File: config.mk
export PLATFORM = ihp-sg13g2
export DESIGN_NAME = uart_tx_ctrl_flat
export DESIGN_NICKNAME = d
export VERILOG_FILES = /design/src/rtl/uart_tx_ctrl_if.sv /design/src/rtl/uart_tx_ctrl.sv /design/src/flat_wrapper.sv
export SDC_FILE = /design/constraint.sdc
export NUM_CORES = 1
export LEC_CHECK = 0
export BUFFER_PORTS_ARGS = -buffer_cell sg13g2_buf_2
export CAP_MARGIN = 20
export CORE_MARGIN = 30
export CORE_UTILIZATION = 60
export CTS_CLUSTER_SIZE = 7
export DETAILED_ROUTE_END_ITERATION = 16
export PLACE_DENSITY = 0.95
export SLEW_MARGIN = 20
export SYNTH_ARGS = -nofsm -noshare
export SYNTH_HDL_FRONTEND = slang
export SYNTH_SLANG_ARGS = --single-unit
File: constraint.sdc
create_clock -name UCLK -period 2.5 [get_ports UCLK]
set_input_delay 0.5 -clock UCLK [delete_from_list [all_inputs] [get_ports UCLK]]
set_output_delay 0.5 -clock UCLK [all_outputs]
set_load 0.02 [all_outputs]
File: src/rtl/uart_tx_ctrl_if.sv
// TX FIFO read port between the UART transmit sequencer (master) and the FIFO (slave).
// The FIFO is show-ahead: RData is valid whenever Empty is low; RInc pops the head word.
interface uart_tx_ctrl_if #(
  parameter int unsigned DATA_WIDTH = 32
) ();
  logic                  Empty;
  logic [DATA_WIDTH-1:0] RData;
  logic                  RInc;

  modport master (input Empty, input RData, output RInc);
  modport slave  (output Empty, output RData, input RInc);
endinterface

File: src/rtl/uart_tx_ctrl.sv
// UART transmit sequencer: pops a FIFO word, snapshots config, and serialises
// start, data (LSB first), optional parity and one or two stop bits onto TXD.
module uart_tx_ctrl #(
  parameter int unsigned DATA_WIDTH = 32,
  parameter int unsigned CHAR_BITS  = 8,
  parameter int unsigned DIV_WIDTH  = 20
) (
  input  logic                 UCLK,
  input  logic                 reset,
  input  logic [3:0]           Cntrl,
  input  logic [DIV_WIDTH-1:0] BaudDiv,
  uart_tx_ctrl_if.master       fifo,
  output logic                 TXD,
  output logic                 TxBusy,
  output logic                 TxDone
);

  localparam int unsigned IdxW = (CHAR_BITS > 1) ? $clog2(CHAR_BITS) : 1;

  typedef enum logic [2:0] {
    StIdle,
    StStart,
    StData,
    StParity,
    StStop1,
    StStop2
  } state_e;

  state_e                 state_q;
  logic [DIV_WIDTH-1:0]   cnt_q;
  logic [DIV_WIDTH-1:0]   div_q;
  logic [CHAR_BITS-1:0]   shift_q;
  logic [IdxW-1:0]        idx_q;
  logic                   acc_q;
  logic                   txd_q;
  // Snapshot of Cntrl[3:1]: [0] parity_en, [1] parity_odd, [2] two_stop.
  logic [2:0]             cfg_q;

  logic tick;
  logic start;
  logic last_bit;
  logic unused_rdata;

  assign tick     = (cnt_q == div_q);
  assign start    = (state_q == StIdle) && Cntrl[0] && !fifo.Empty;
  assign last_bit = (idx_q == IdxW'(CHAR_BITS - 1));

  assign fifo.RInc = start;
  assign TXD       = txd_q;
  assign TxBusy    = (state_q != StIdle);
  assign TxDone    = tick && (((state_q == StStop1) && !cfg_q[2]) || (state_q == StStop2));

  // Only the low CHAR_BITS of the FIFO word carry character data.
  assign unused_rdata = ^fifo.RData[DATA_WIDTH-1:CHAR_BITS];

  always_ff @(posedge UCLK) begin
    if (reset) begin
      state_q <= StIdle;
      cnt_q   <= '0;
      div_q   <= '0;
      shift_q <= '0;
      idx_q   <= '0;
      acc_q   <= 1'b0;
      txd_q   <= 1'b1;
      cfg_q   <= '0;
    end else begin
      cnt_q <= tick ? '0 : cnt_q + DIV_WIDTH'(1);
      case (state_q)
        StIdle: begin
          cnt_q <= '0;
          txd_q <= 1'b1;
          if (start) begin
            shift_q <= fifo.RData[CHAR_BITS-1:0];
            cfg_q   <= Cntrl[3:1];
            div_q   <= BaudDiv;
            idx_q   <= '0;
            acc_q   <= 1'b0;
            txd_q   <= 1'b0;
            state_q <= StStart;
          end
        end
        StStart: begin
          if (tick) begin
            txd_q   <= shift_q[0];
            state_q <= StData;
          end
        end
        StData: begin
          if (tick) begin
            shift_q <= shift_q >> 1;
            acc_q   <= acc_q ^ shift_q[0];
            idx_q   <= idx_q + IdxW'(1);
            if (!last_bit) begin
              txd_q <= shift_q[1];
            end else if (cfg_q[0]) begin
              // Accumulator does not yet include the bit currently on the line.
              txd_q   <= acc_q ^ shift_q[0] ^ cfg_q[1];
              state_q <= StParity;
            end else begin
              txd_q   <= 1'b1;
              state_q <= StStop1;
            end
          end
        end
        StParity: begin
          if (tick) begin
            txd_q   <= 1'b1;
            state_q <= StStop1;
          end
        end
        StStop1: begin
          if (tick) begin
            txd_q   <= 1'b1;
            state_q <= cfg_q[2] ? StStop2 : StIdle;
          end
        end
        StStop2: begin
          if (tick) begin
            txd_q   <= 1'b1;
            state_q <= StIdle;
          end
        end
        default: begin
          txd_q   <= 1'b1;
          state_q <= StIdle;
        end
      endcase
    end
  end

endmodule

File: src/flat_wrapper.sv
// flat-port wrapper written by rule: the top's interface ports become plain ports
module uart_tx_ctrl_flat 
#(
  parameter int unsigned DATA_WIDTH = 32,
  parameter int unsigned CHAR_BITS  = 8,
  parameter int unsigned DIV_WIDTH  = 20
)
  (UCLK, reset, Cntrl, BaudDiv, TXD, TxBusy, TxDone, fifo_Empty, fifo_RData, fifo_RInc);
  uart_tx_ctrl_if #(.DATA_WIDTH(DATA_WIDTH)) fifo_i ();
  input  logic UCLK;
  input  logic reset;
  input  logic [3:0] Cntrl;
  input  logic [DIV_WIDTH-1:0] BaudDiv;
  output logic TXD;
  output logic TxBusy;
  output logic TxDone;
  input wire logic [$bits(fifo_i.Empty)-1:0] fifo_Empty;
  input wire logic [$bits(fifo_i.RData)-1:0] fifo_RData;
  output wire logic [$bits(fifo_i.RInc)-1:0] fifo_RInc;
  assign fifo_i.Empty = fifo_Empty;
  assign fifo_i.RData = fifo_RData;
  assign fifo_RInc = fifo_i.RInc;
  uart_tx_ctrl #(.DATA_WIDTH(DATA_WIDTH), .CHAR_BITS(CHAR_BITS), .DIV_WIDTH(DIV_WIDTH)) u_core (.UCLK(UCLK), .reset(reset), .Cntrl(Cntrl), .BaudDiv(BaudDiv), .fifo(fifo_i), .TXD(TXD), .TxBusy(TxBusy), .TxDone(TxDone));
endmodule
==> flow_summary.json, run 1 <==
{
  "synth_ff_type": "sg13g2_dfrbpq_1",
  "grt_remaining_overflow": 0,
  "syn_avg_cell_area_um2": 16.2,
  "hold_violations": 0,
  "design.portCount": 63,
  "grtUsagemetal2": 0.165,
  "num_tap_cells": 0,
  "worst_skew_pair.late_latency_ns": 0.33,
  "critPathMaxStageDelay_ns": 0.29,
  "share_of_final_layout_standard_cells_stronger_than_drive_strength_1": 0.126,
  "via_count_of_the_first_global_routing_pass": 2678,
  "fin_crit_sh": 0.834,
  "max_slew_margin": 0.873,
  "static-leakage-power_nw": 202,
  "yosysSeqAreaShare": 0.492,
  "grt_max_degree": 17,
  "clk_transition_reported_paths_ns": 0.03,
  "min_path_type": "reg2reg",
  "clock_tree.buffer_depth": 2,
  "regArea_um2": 2890,
  "global_route.usage.metal4": 0.000878,
  "yosys_synthesis_warning_count": 1,
  "multi_input_area_um2": 2800,
  "postSynthRegisterBits": 59,
  "grt_setup_unrepaired": "no",
  "antenna_found_initial": 0,
  "worst_slew_pin_slew_ns": 0.318,
  "fanout_violations": 1,
  "horiz_die_dim_um": 159,
  "synth_area_um2": 5870,
  "cp.required_ns": 2.00,
  "placement.io_buffers": 38,
  "status": "finished with violations",
  "report.final.setup_viol": 0,
  "type_of_element_capturing_the_critical_path": "primary output",
  "clock-skew-final_ns": 0.00428,
  "critPathLaunchType": "flip-flop",
  "failing_checks": "max-fanout violations",
  "design.final.nets": 541,
  "drtPass1Iterations": 4,
  "pwr_density_cell_nw_per_um2": 364,
  "die_height_um": 159,
  "cp-startpoint": "u_core.cnt_q[4]",
  "synth.distinct_cells": 30,
  "htreeDepth": 4,
  "cp_slowest_cell": "sg13g2_nor4_2",
  "totalWireLength_um": 10900,
  "num_antenna_cells": 0,
  "routabilityCongestion": 0.498,
  "avgViaCountPerCell": 5.70,
  "tritoncts_num_sinks": 59,
  "fp-row-count": 26,
  "detailed_place_hpwl_um": 8280,
  "worstPathMaxFanout": 6,
  "drcViolationCount": 0,
  "tritoncts_buffer_count": 17,
  "totalNegativeSetupSlack_ns": 0,
  "placeableCoreArea_um2": 9670,
  "cts-resized-gates": 0,
  "cts_hold_buf": 0,
  "initial_util": 0.607,
  "drv_cap": 0,
  "crit-reg2reg-launch": "u_core.state_q[0]",
  "detail_route.wl_per_cell_um": 22.5,
  "max-vdd-ir-drop_mv": 2.65,
  "period_needed_ns": 2.09,
  "tritoncts": "built",
  "dr.first_iter.drc_count": 144,
  "gr-usage-all-layers": 0.0594,
  "final-max-slew-violation-count": 0,
  "total_die_area_um2": 25300,
  "global_route.peak_usage_layer": "Metal2",
  "num-fill-cells": 423,
  "crit_path_dat_ns": 1.59,
  "vias": 2763,
  "timing.critical_path.cells": "xor2_1 -> nor4_2 -> and2_1 -> nand2_1 -> nor4_1 -> buf_2",
  "final_design_area_no_fill_um2": 7090,
  "grt.metal3_usage": 0.0821,
  "max_freq_ghz": 0.479,
  "hold_start": "u_core.div_q[9]",
  "route.antenna.remaining_nets": 0,
  "syn-instance-count": 362,
  "dpl_cell_area_um2": 6670,
  "cts_root_buffer": "sg13g2_buf_4",
  "worstSetupPathType": "reg2out",
  "areaGrowthSynthToFinish_pct": 20.7,
  "cts.repair_timing.setup_buffer_count": 0,
  "grt_pass1_wl_um": 17200
}
-- kinds of logic after synthesis --
logic type / synth area share
other: 0.00124
buffers and inverters: 0.0297
and+or+nand+nor: 0.261
muxes: 0.0371
AOI/OAI and AO/OA: 0.0819
xor gates and xnor gates: 0.0964
DFF: 0.492
-- report_power, final --
part	internal, mW	switching, mW
clock	0.487	0.274
combinational	0.168	0.231
sequential	1.38	0.0420
total	2.03	0.547
-- cell type report --
type,instances,share of cell area
clock buffers,17,0.0553
clock inverters,5,0.00384
inverters,8,0.00640
multi-input cells,277,0.395
flip-flops and latches,59,0.408
tie cells,59,0.0604
repair buffers,60,0.0712
-- flip-flops by register name (all words and copies together) (netlist names) --
register,count
u_core.TXD,1
u_core.shift_q,8
u_core.cfg_q,3
u_core.div_q,20
u_core.state_q,3
u_core.acc_q,1
u_core.idx_q,3
u_core.cnt_q,20
-- Yosys cell counts (7+ instances only) --
cell type	number	share of area
sg13g2_xnor2_1	7	0.017
sg13g2_nand4_1	10	0.019
sg13g2_mux2_1	12	0.037
sg13g2_xor2_1	32	0.079
sg13g2_nor4_1	8	0.015
sg13g2_nand2_1	79	0.098
sg13g2_nor2_1	27	0.033
sg13g2_o21ai_1	7	0.011
sg13g2_buf_1	14	0.017
sg13g2_inv_1	7	0.0065
sg13g2_nand3_1	11	0.017
sg13g2_a21oi_1	34	0.053
sg13g2_nor2b_1	12	0.019
sg13g2_dfrbpq_1	59	0.49
-- path summary, 6_finish.rpt --
kind	cells past startpoint	slack (ns)	to
max	6	0.41	TxDone
max reg2reg	7	0.87	u_core.shift_q[6]
min reg2reg	2	0.31	u_core.div_q[9]
min	2	0.31	u_core.div_q[9]
-- layout by cell type (no fill, tap or decap), drive strengths merged --
cell type / n
inv: 13
or3: 1
a21o: 4
nor2b: 12
a221oi: 3
xor2: 32
and2: 6
nor3: 3
nand2b: 5
o21ai: 7
and4: 3
nor2: 27
xnor2: 7
tiehi: 59
and3: 3
nand3: 11
dfrbpq: 59
nand4: 10
nor4: 11
buf: 77
a21oi: 35
nand2: 79
or2: 3
mux2: 12
nand3b: 3
-- stage by stage --
| step | setup WS (ns) | utilization | hold WS (ns) | std cells | power [mW] |
|---|---|---|---|---|---|
| after floorplan | 0.849 | - | 0.283 | 420 | 1.71 |
| after global placement | 0.691 | 0.689 | 0.296 | 463 | 1.80 |
| after detailed placement | 0.661 | 0.689 | 0.302 | 463 | 1.82 |
| after CTS | 0.405 | 0.733 | 0.311 | 485 | 2.58 |
| after global routing | 0.266 | 0.733 | 0.310 | 485 | 2.67 |
| final | 0.414 | 0.733 | 0.309 | 485 | 2.58 |
-- critical path, delay by kind of cell, from the launching register on --
family	cells	cell delay (ns)
flops	1	0.23
xor+xnor	1	0.13
simple gates	4	0.75
buf+inv	1	0.14
-- metal layers --
metal / up-vias / routed length [um]
Metal2: 1232 / 6280
Metal4: 0 / 405
Metal3: 80 / 4200
Metal5: - / 0
Metal1: 1451 / -
(Power assumes the default switching activity.)
==> inputs of run 2 (changes only) <==
Settings changed: ABC_AREA set to 1, CORE_UTILIZATION 60 to 56, PLACE_DENSITY 0.95 to 0.93.
Clock period 2.5 ns to 2 ns, I/O delays scaled along.
==> run 2 against run 1 <==
  * The run still ends with max-fanout violations unresolved
  * Power rose by 42%
  * Non-clock buffer count rose by 1
  * Clock skew fell by 0.0016 ns
  * Wire length fell by 6.2%
  * Largest cell class unchanged
  * Largest power group unchanged
==> flow_summary.json, run 2 <==
{
  "hold_slack_ns": 0.235,
  "final_cells": 488,
  "design.portCount": 63,
  "totalWireLength_um": 10200,
  "fanout_violations": 1,
  "worst_slew_pin_slew_ns": 0.265,
  "yosys_synthesis_warning_count": 1,
  "dpl_cell_area_um2": 6330,
  "synth.distinct_cells": 26,
  "num_antenna_cells": 0,
  "max_slew_margin": 0.894,
  "tritoncts_buffer_count": 17,
  "fin_crit_sh": 0.932,
  "drtPass1Iterations": 4,
  "htreeDepth": 4,
  "detail_route.wl_per_cell_um": 20.9,
  "synth_top_cell_by_area": "sg13g2_dfrbpq_1",
  "gr-usage-all-layers": 0.0557,
  "totalNegativeSetupSlack_ns": 0,
  "max_freq_ghz": 0.537,
  "avgViaCountPerCell": 5.45,
  "final_design_area_no_fill_um2": 6770,
  "clk_transition_reported_paths_ns": 0.03,
  "synth_ff_type": "sg13g2_dfrbpq_1",
  "routabilityCongestion": 0.502,
  "fp-row-count": 26,
  "horiz_die_dim_um": 159,
  "cp.required_ns": 1.60,
  "placeableCoreArea_um2": 9670,
  "placed_cells_incl_taps": 464,
  "yosysSeqAreaShare": 0.526,
  "drv_cap": 0,
  "grt_pass1_wl_um": 16000,
  "report.final.setup_viol": 0,
  "critPathLaunchType": "flip-flop",
  "die_height_um": 159,
  "static-leakage-power_nw": 218,
  "initial_util": 0.568,
  "placement.io_buffers": 38,
  "period_needed_ns": 1.86,
  "clock-skew-final_ns": 0.00265,
  "total_die_area_um2": 25300,
  "grt_remaining_overflow": 0,
  "worstSetupPathType": "reg2out",
  "postSynthRegisterBits": 59,
  "failing_checks": "max-fanout violations",
  "yosysMostFrequentCell": "sg13g2_dfrbpq_1",
  "synth_largest_type_area_fraction": 0.526,
  "post_synth_main_area_contributors": "sg13g2_dfrbpq_1 (53%), sg13g2_nor2_1 (7.1%), sg13g2_inv_1 (5.2%), sg13g2_o21ai_1 (5.0%), sg13g2_a21oi_1 (4.8%)",
  "antenna_found_initial": 0,
  "dr.first_iter.drc_count": 209,
  "route.antenna.remaining_nets": 0,
  "wl_metal2_um": 5800,
  "min_path_type": "in2reg",
  "worst_skew_pair.late_latency_ns": 0.33,
  "syn-instance-count": 359,
  "finalCoreUtilization": 0.700,
  "via_count_of_the_first_global_routing_pass": 2591,
  "crit_path_dat_ns": 1.46,
  "status": "finished with violations",
  "areaGrowthSynthToFinish_pct": 23.2,
  "synthTopCellsByCount": "sg13g2_dfrbpq_1 (59), sg13g2_nor2_1 (54), sg13g2_inv_1 (53)",
  "num_tap_cells": 0,
  "final-max-slew-violation-count": 0,
  "worstPathMaxFanout": 4,
  "syn_avg_cell_area_um2": 15.3,
  "design.final.nets": 544,
  "tritoncts": "built",
  "detailed_place_hpwl_um": 8300,
  "num-fill-cells": 457,
  "metal4RoutedLength_um": 837,
  "clock_tree.buffer_depth": 2,
  "highest_count_cells_in_the_layout_ignoring_fill_and_taps": "sg13g2_dfrbpq_1 (59), sg13g2_tiehi (59), sg13g2_inv_1 (58)",
  "cts_hold_buf": 0,
  "synth_area_um2": 5500,
  "tritoncts_num_sinks": 59,
  "cts-resized-gates": 0,
  "grt_max_degree": 17,
  "vias": 2660,
  "share_of_final_layout_standard_cells_stronger_than_drive_strength_1": 0.131,
  "type_of_element_capturing_the_critical_path": "primary output",
  "drcViolationCount": 0,
  "pwr_density_cell_nw_per_um2": 543,
  "dr_wl_metal3_um": 3570,
  "hold_violations": 0,
  "largest_registers": "u_core.cnt_q x20, u_core.div_q x20, u_core.shift_q x8",
  "cts_root_buffer": "sg13g2_buf_4",
  "max-vdd-ir-drop_mv": 16.5,
  "cts.repair_timing.setup_buffer_count": 0
}
-- run 2: cell count changes in the layout (fill, tap and decap cells not counted), moves of 4 or more --
cell / delta
sg13g2_mux2_1: -5
sg13g2_nand4_1: -5
sg13g2_inv_1: +46
sg13g2_nand2_1: -57
sg13g2_nor2_1: +27
sg13g2_xnor2_1: +11
sg13g2_a21oi_1: -5
sg13g2_nor4_1: -5
sg13g2_nor3_1: +26
sg13g2_xor2_1: -29
sg13g2_o21ai_1: +23
sg13g2_a21o_1: -4
-- run 2: stage by stage --
step	setup slack, ns	power (mW)
floorplan	0.558	2.49
global placement	0.397	2.67
detailed placement	0.360	2.72
CTS	0.0111	3.68
global route	-0.00965	3.84
finish	0.136	3.68
-- run 2: critical path, cell delays in order, from the launching register on --
cell and delay [ns]:
sg13g2_dfrbpq_1 0.23, sg13g2_xnor2_1 0.12, sg13g2_and3_1 0.14, sg13g2_nand4_1 0.11, sg13g2_nand3b_1 0.14, sg13g2_buf_4 0.11
sg13g2_nor4_1 0.15, sg13g2_buf_2 0.15
-- run 2: routing by layer --
| layer | GRT usage | share of wire | vias to the layer above |
|---|---|---|---|
| Metal2 | 0.164 | 0.57 | 1125 |
| Metal1 | - | - | 1411 |
| Metal4 | 0.00140 | 0.082 | 0 |
| Metal5 | 0 | 0 | - |
| Metal3 | 0.0692 | 0.35 | 124 |
-- run 2: path summary, 6_finish.rpt --
path	end	cells past startpoint	slack, ns	from
setup / recovery	TxDone	7	0.14	u_core.cnt_q[5]
hold / removal	u_core.shift_q[0]	2	0.24	reset
setup reg to reg	u_core.cnt_q[19]	9	0.35	u_core.cnt_q[0]
hold reg to reg	u_core.div_q[2]	2	0.30	u_core.div_q[2]
-- run 2: cell families (layout without fill, tap and decap cells) --
kind of cell | count (synthesis) | after routing | share of synthesized area
AND/OR/NAND/NOR | 146 | 146 | 0.226
buffers and inverters | 65 | 136 | 0.0683
AO/OA/AOI/OAI | 60 | 60 | 0.0994
flip-flops | 59 | 59 | 0.526
XOR/XNOR | 21 | 21 | 0.0555
multiplexers | 7 | 7 | 0.0231
other | 1 | 59 | 0.00132
-- run 2: power by group --
| part | switching (mW) | internal [mW] | total [mW] |
|---|---|---|---|
| clock network | 0.341 | 0.609 | 0.950 |
| registers | 0.0949 | 1.87 | 1.96 |
| logic | 0.445 | 0.317 | 0.762 |
-- run 2: area by class of cell --
class	instances	area, um2	share of cell area
Tie cell	59	428	0.0632
Sequential cell	59	2890	0.427
Multi-Input combinational cell	234	2220	0.328
Inverter	53	288	0.0426
Timing Repair Buffer	61	523	0.0772
Clock inverter	5	27.2	0.00402
Clock buffer	17	392	0.0579
==> inputs of run 3 (changes only) <==
Settings changed: CAP_MARGIN 20 to unset, CORE_UTILIZATION 56 to 57, CTS_BUF_LIST set to sg13g2_buf_4 sg13g2_buf_8, CTS_CLUSTER_SIZE 7 to 8, PLACE_DENSITY 0.93 to 0.94.
==> run 3 against run 2 <==
  * Cell count down 0.20%
  * Non-clock buffer count down 1
  * Clock skew about the same
  * Sequential share of layout area about the same
  * Highest routed layer unchanged
  * The flow still finishes with violations (max-fanout violations)
==> flow_summary.json, run 3 (synthesis results as in run 2) <==
{
  "via_count_of_the_first_global_routing_pass": 2650,
  "pwr_density_cell_nw_per_um2": 543,
  "clock-skew-final_ns": 0.00244,
  "max_freq_ghz": 0.530,
  "num_tap_cells": 0,
  "total_die_area_um2": 25000,
  "grt_max_degree": 17,
  "highest_count_cells_in_the_layout_ignoring_fill_and_taps": "sg13g2_dfrbpq_1 (59), sg13g2_tiehi (59), sg13g2_inv_1 (58)",
  "placeableCoreArea_um2": 9250,
  "placement.io_buffers": 38,
  "final_design_area_no_fill_um2": 6760,
  "clk_transition_reported_paths_ns": 0.03,
  "power_total_mw": 3.67,
  "finalCoreUtilization": 0.731,
  "period_needed_ns": 1.89,
  "design.portCount": 63,
  "failing_checks": "max-fanout violations",
  "hold_violations": 0,
  "static-leakage-power_nw": 196,
  "design.final.nets": 543,
  "horiz_die_dim_um": 158,
  "dpl_cell_area_um2": 6320,
  "max-vdd-ir-drop_mv": 7.05,
  "sequentialPowerShare": 0.535,
  "drtPass1Iterations": 4,
  "largest_registers": "u_core.cnt_q x20, u_core.div_q x20, u_core.shift_q x8",
  "tritoncts_buffer_count": 17,
  "clock_tree.buffer_depth": 2,
  "status": "finished with violations",
  "detail_route.wl_per_cell_um": 22.4,
  "max_slew_margin": 0.879,
  "cp.required_ns": 1.60,
  "switching_portion_of_total_power": 0.239,
  "tritoncts_num_sinks": 59,
  "crit_path_dat_ns": 1.49,
  "critPathLaunchType": "flip-flop",
  "worst_slew_pin_slew_ns": 0.303,
  "gr-usage-all-layers": 0.0617,
  "power.net_switching_mw": 0.878,
  "final-max-slew-violation-count": 0,
  "routabilityCongestion": 0.508,
  "avgViaCountPerCell": 5.66,
  "cell_internal_pwr_mw": 2.79,
  "antenna_found_initial": 0,
  "totalNegativeSetupSlack_ns": 0,
  "share_clk_of_total_power": 0.255,
  "route.antenna.remaining_nets": 0,
  "grt_pass1_wl_um": 16800,
  "combPwrFrac": 0.210,
  "drv_cap": 0,
  "die_height_um": 158,
  "fin_crit_sh": 0.944,
  "detailed_place_hpwl_um": 8270,
  "min_path_type": "in2reg",
  "worstPathMaxFanout": 4,
  "fanout_violations": 1,
  "tritoncts": "built",
  "totalWireLength_um": 10900,
  "grt_remaining_overflow": 0,
  "htreeDepth": 4,
  "drcViolationCount": 0,
  "worstSetupPathType": "reg2out",
  "vias": 2754,
  "cts_root_buffer": "sg13g2_buf_4",
  "cts_hold_buf": 0,
  "fp-row-count": 25,
  "type_of_element_capturing_the_critical_path": "primary output",
  "initial_util": 0.594,
  "num_antenna_cells": 0,
  "areaGrowthSynthToFinish_pct": 23.1,
  "report.final.setup_viol": 0,
  "share_of_final_layout_standard_cells_stronger_than_drive_strength_1": 0.131,
  "dr.first_iter.drc_count": 235,
  "grt_setup_unrepaired": "no",
  "worst_skew_pair.late_latency_ns": 0.33
}
[run 3: changes by cell type in the layout (fill, tap and decap cells not counted)]
cell,delta
sg13g2_buf_1,-1
[run 3: power by group through the flow]
stage	sequential, mW	clock (mW)	combinational [mW]
6_report	1.96	0.937	0.769
5_1_grt	1.98	1.01	0.845
4_1_cts	1.96	0.956	0.742
3_5_place_dp	1.98	0	0.732
3_3_place_gp	1.97	0	0.693
2_1_floorplan	1.95	0	0.538
[run 3: layout make-up]
cell class / count / area [um2]
timing repair buffer: 60 / 515
clock buffer: 17 / 392
sequential: 59 / 2890
multi-input combinational: 234 / 2220
clock inverter: 5 / 27.2
tie: 59 / 428
fill: 399 / 2490
inverter: 53 / 288
[run 3: layer usage]
| metal | wire length [um] | vias to the layer above | track usage | part of all wire |
|---|---|---|---|---|
| Metal5 | 0 | - | 0 | 0 |
| Metal4 | 872 | 0 | 0.00296 | 0.080 |
| Metal3 | 3920 | 122 | 0.0811 | 0.36 |
| Metal2 | 6120 | 1221 | 0.174 | 0.56 |
| Metal1 | - | 1411 | - | - |
[run 3: critical path: stages (launching register included)]
cell and delay [ns]:
sg13g2_dfrbpq_1 0.22, sg13g2_xnor2_1 0.13, sg13g2_nand3_1 0.11, sg13g2_nor4_1 0.19
sg13g2_nand3b_1 0.12, sg13g2_buf_4 0.10, sg13g2_nor4_1 0.14, sg13g2_buf_2 0.15
[run 3: path summary, 6_finish.rpt]
path                          from                 to  slack [ns]  depth (start not counted)
hold / removal               reset    u_core.idx_q[0]        0.24                          2
setup reg to reg  u_core.cnt_q[19]  u_core.shift_q[6]        0.19                         12
setup / recovery  u_core.cnt_q[19]             TxDone        0.11                          7
hold reg to reg    u_core.idx_q[2]    u_core.idx_q[2]        0.29                          2
[run 3: stage by stage]
step | setup slack [ns] | hold slack, ns | std cells
final | 0.113 | 0.239 | 487
after global placement | 0.291 | 0.279 | 462
after detailed placement | 0.201 | 0.279 | 462
after CTS | 0.000292 | 0.221 | 484
after global routing | 0.0234 | 0.216 | 487
after floorplan | 0.558 | 0.262 | 417
[run 3: repair_timing]
item / 4_1_cts / 5_1_grt
gates resized for setup: 0 / 0
setup buffers: 0 / 3
endpoints found under the setup margin: 0 / 1
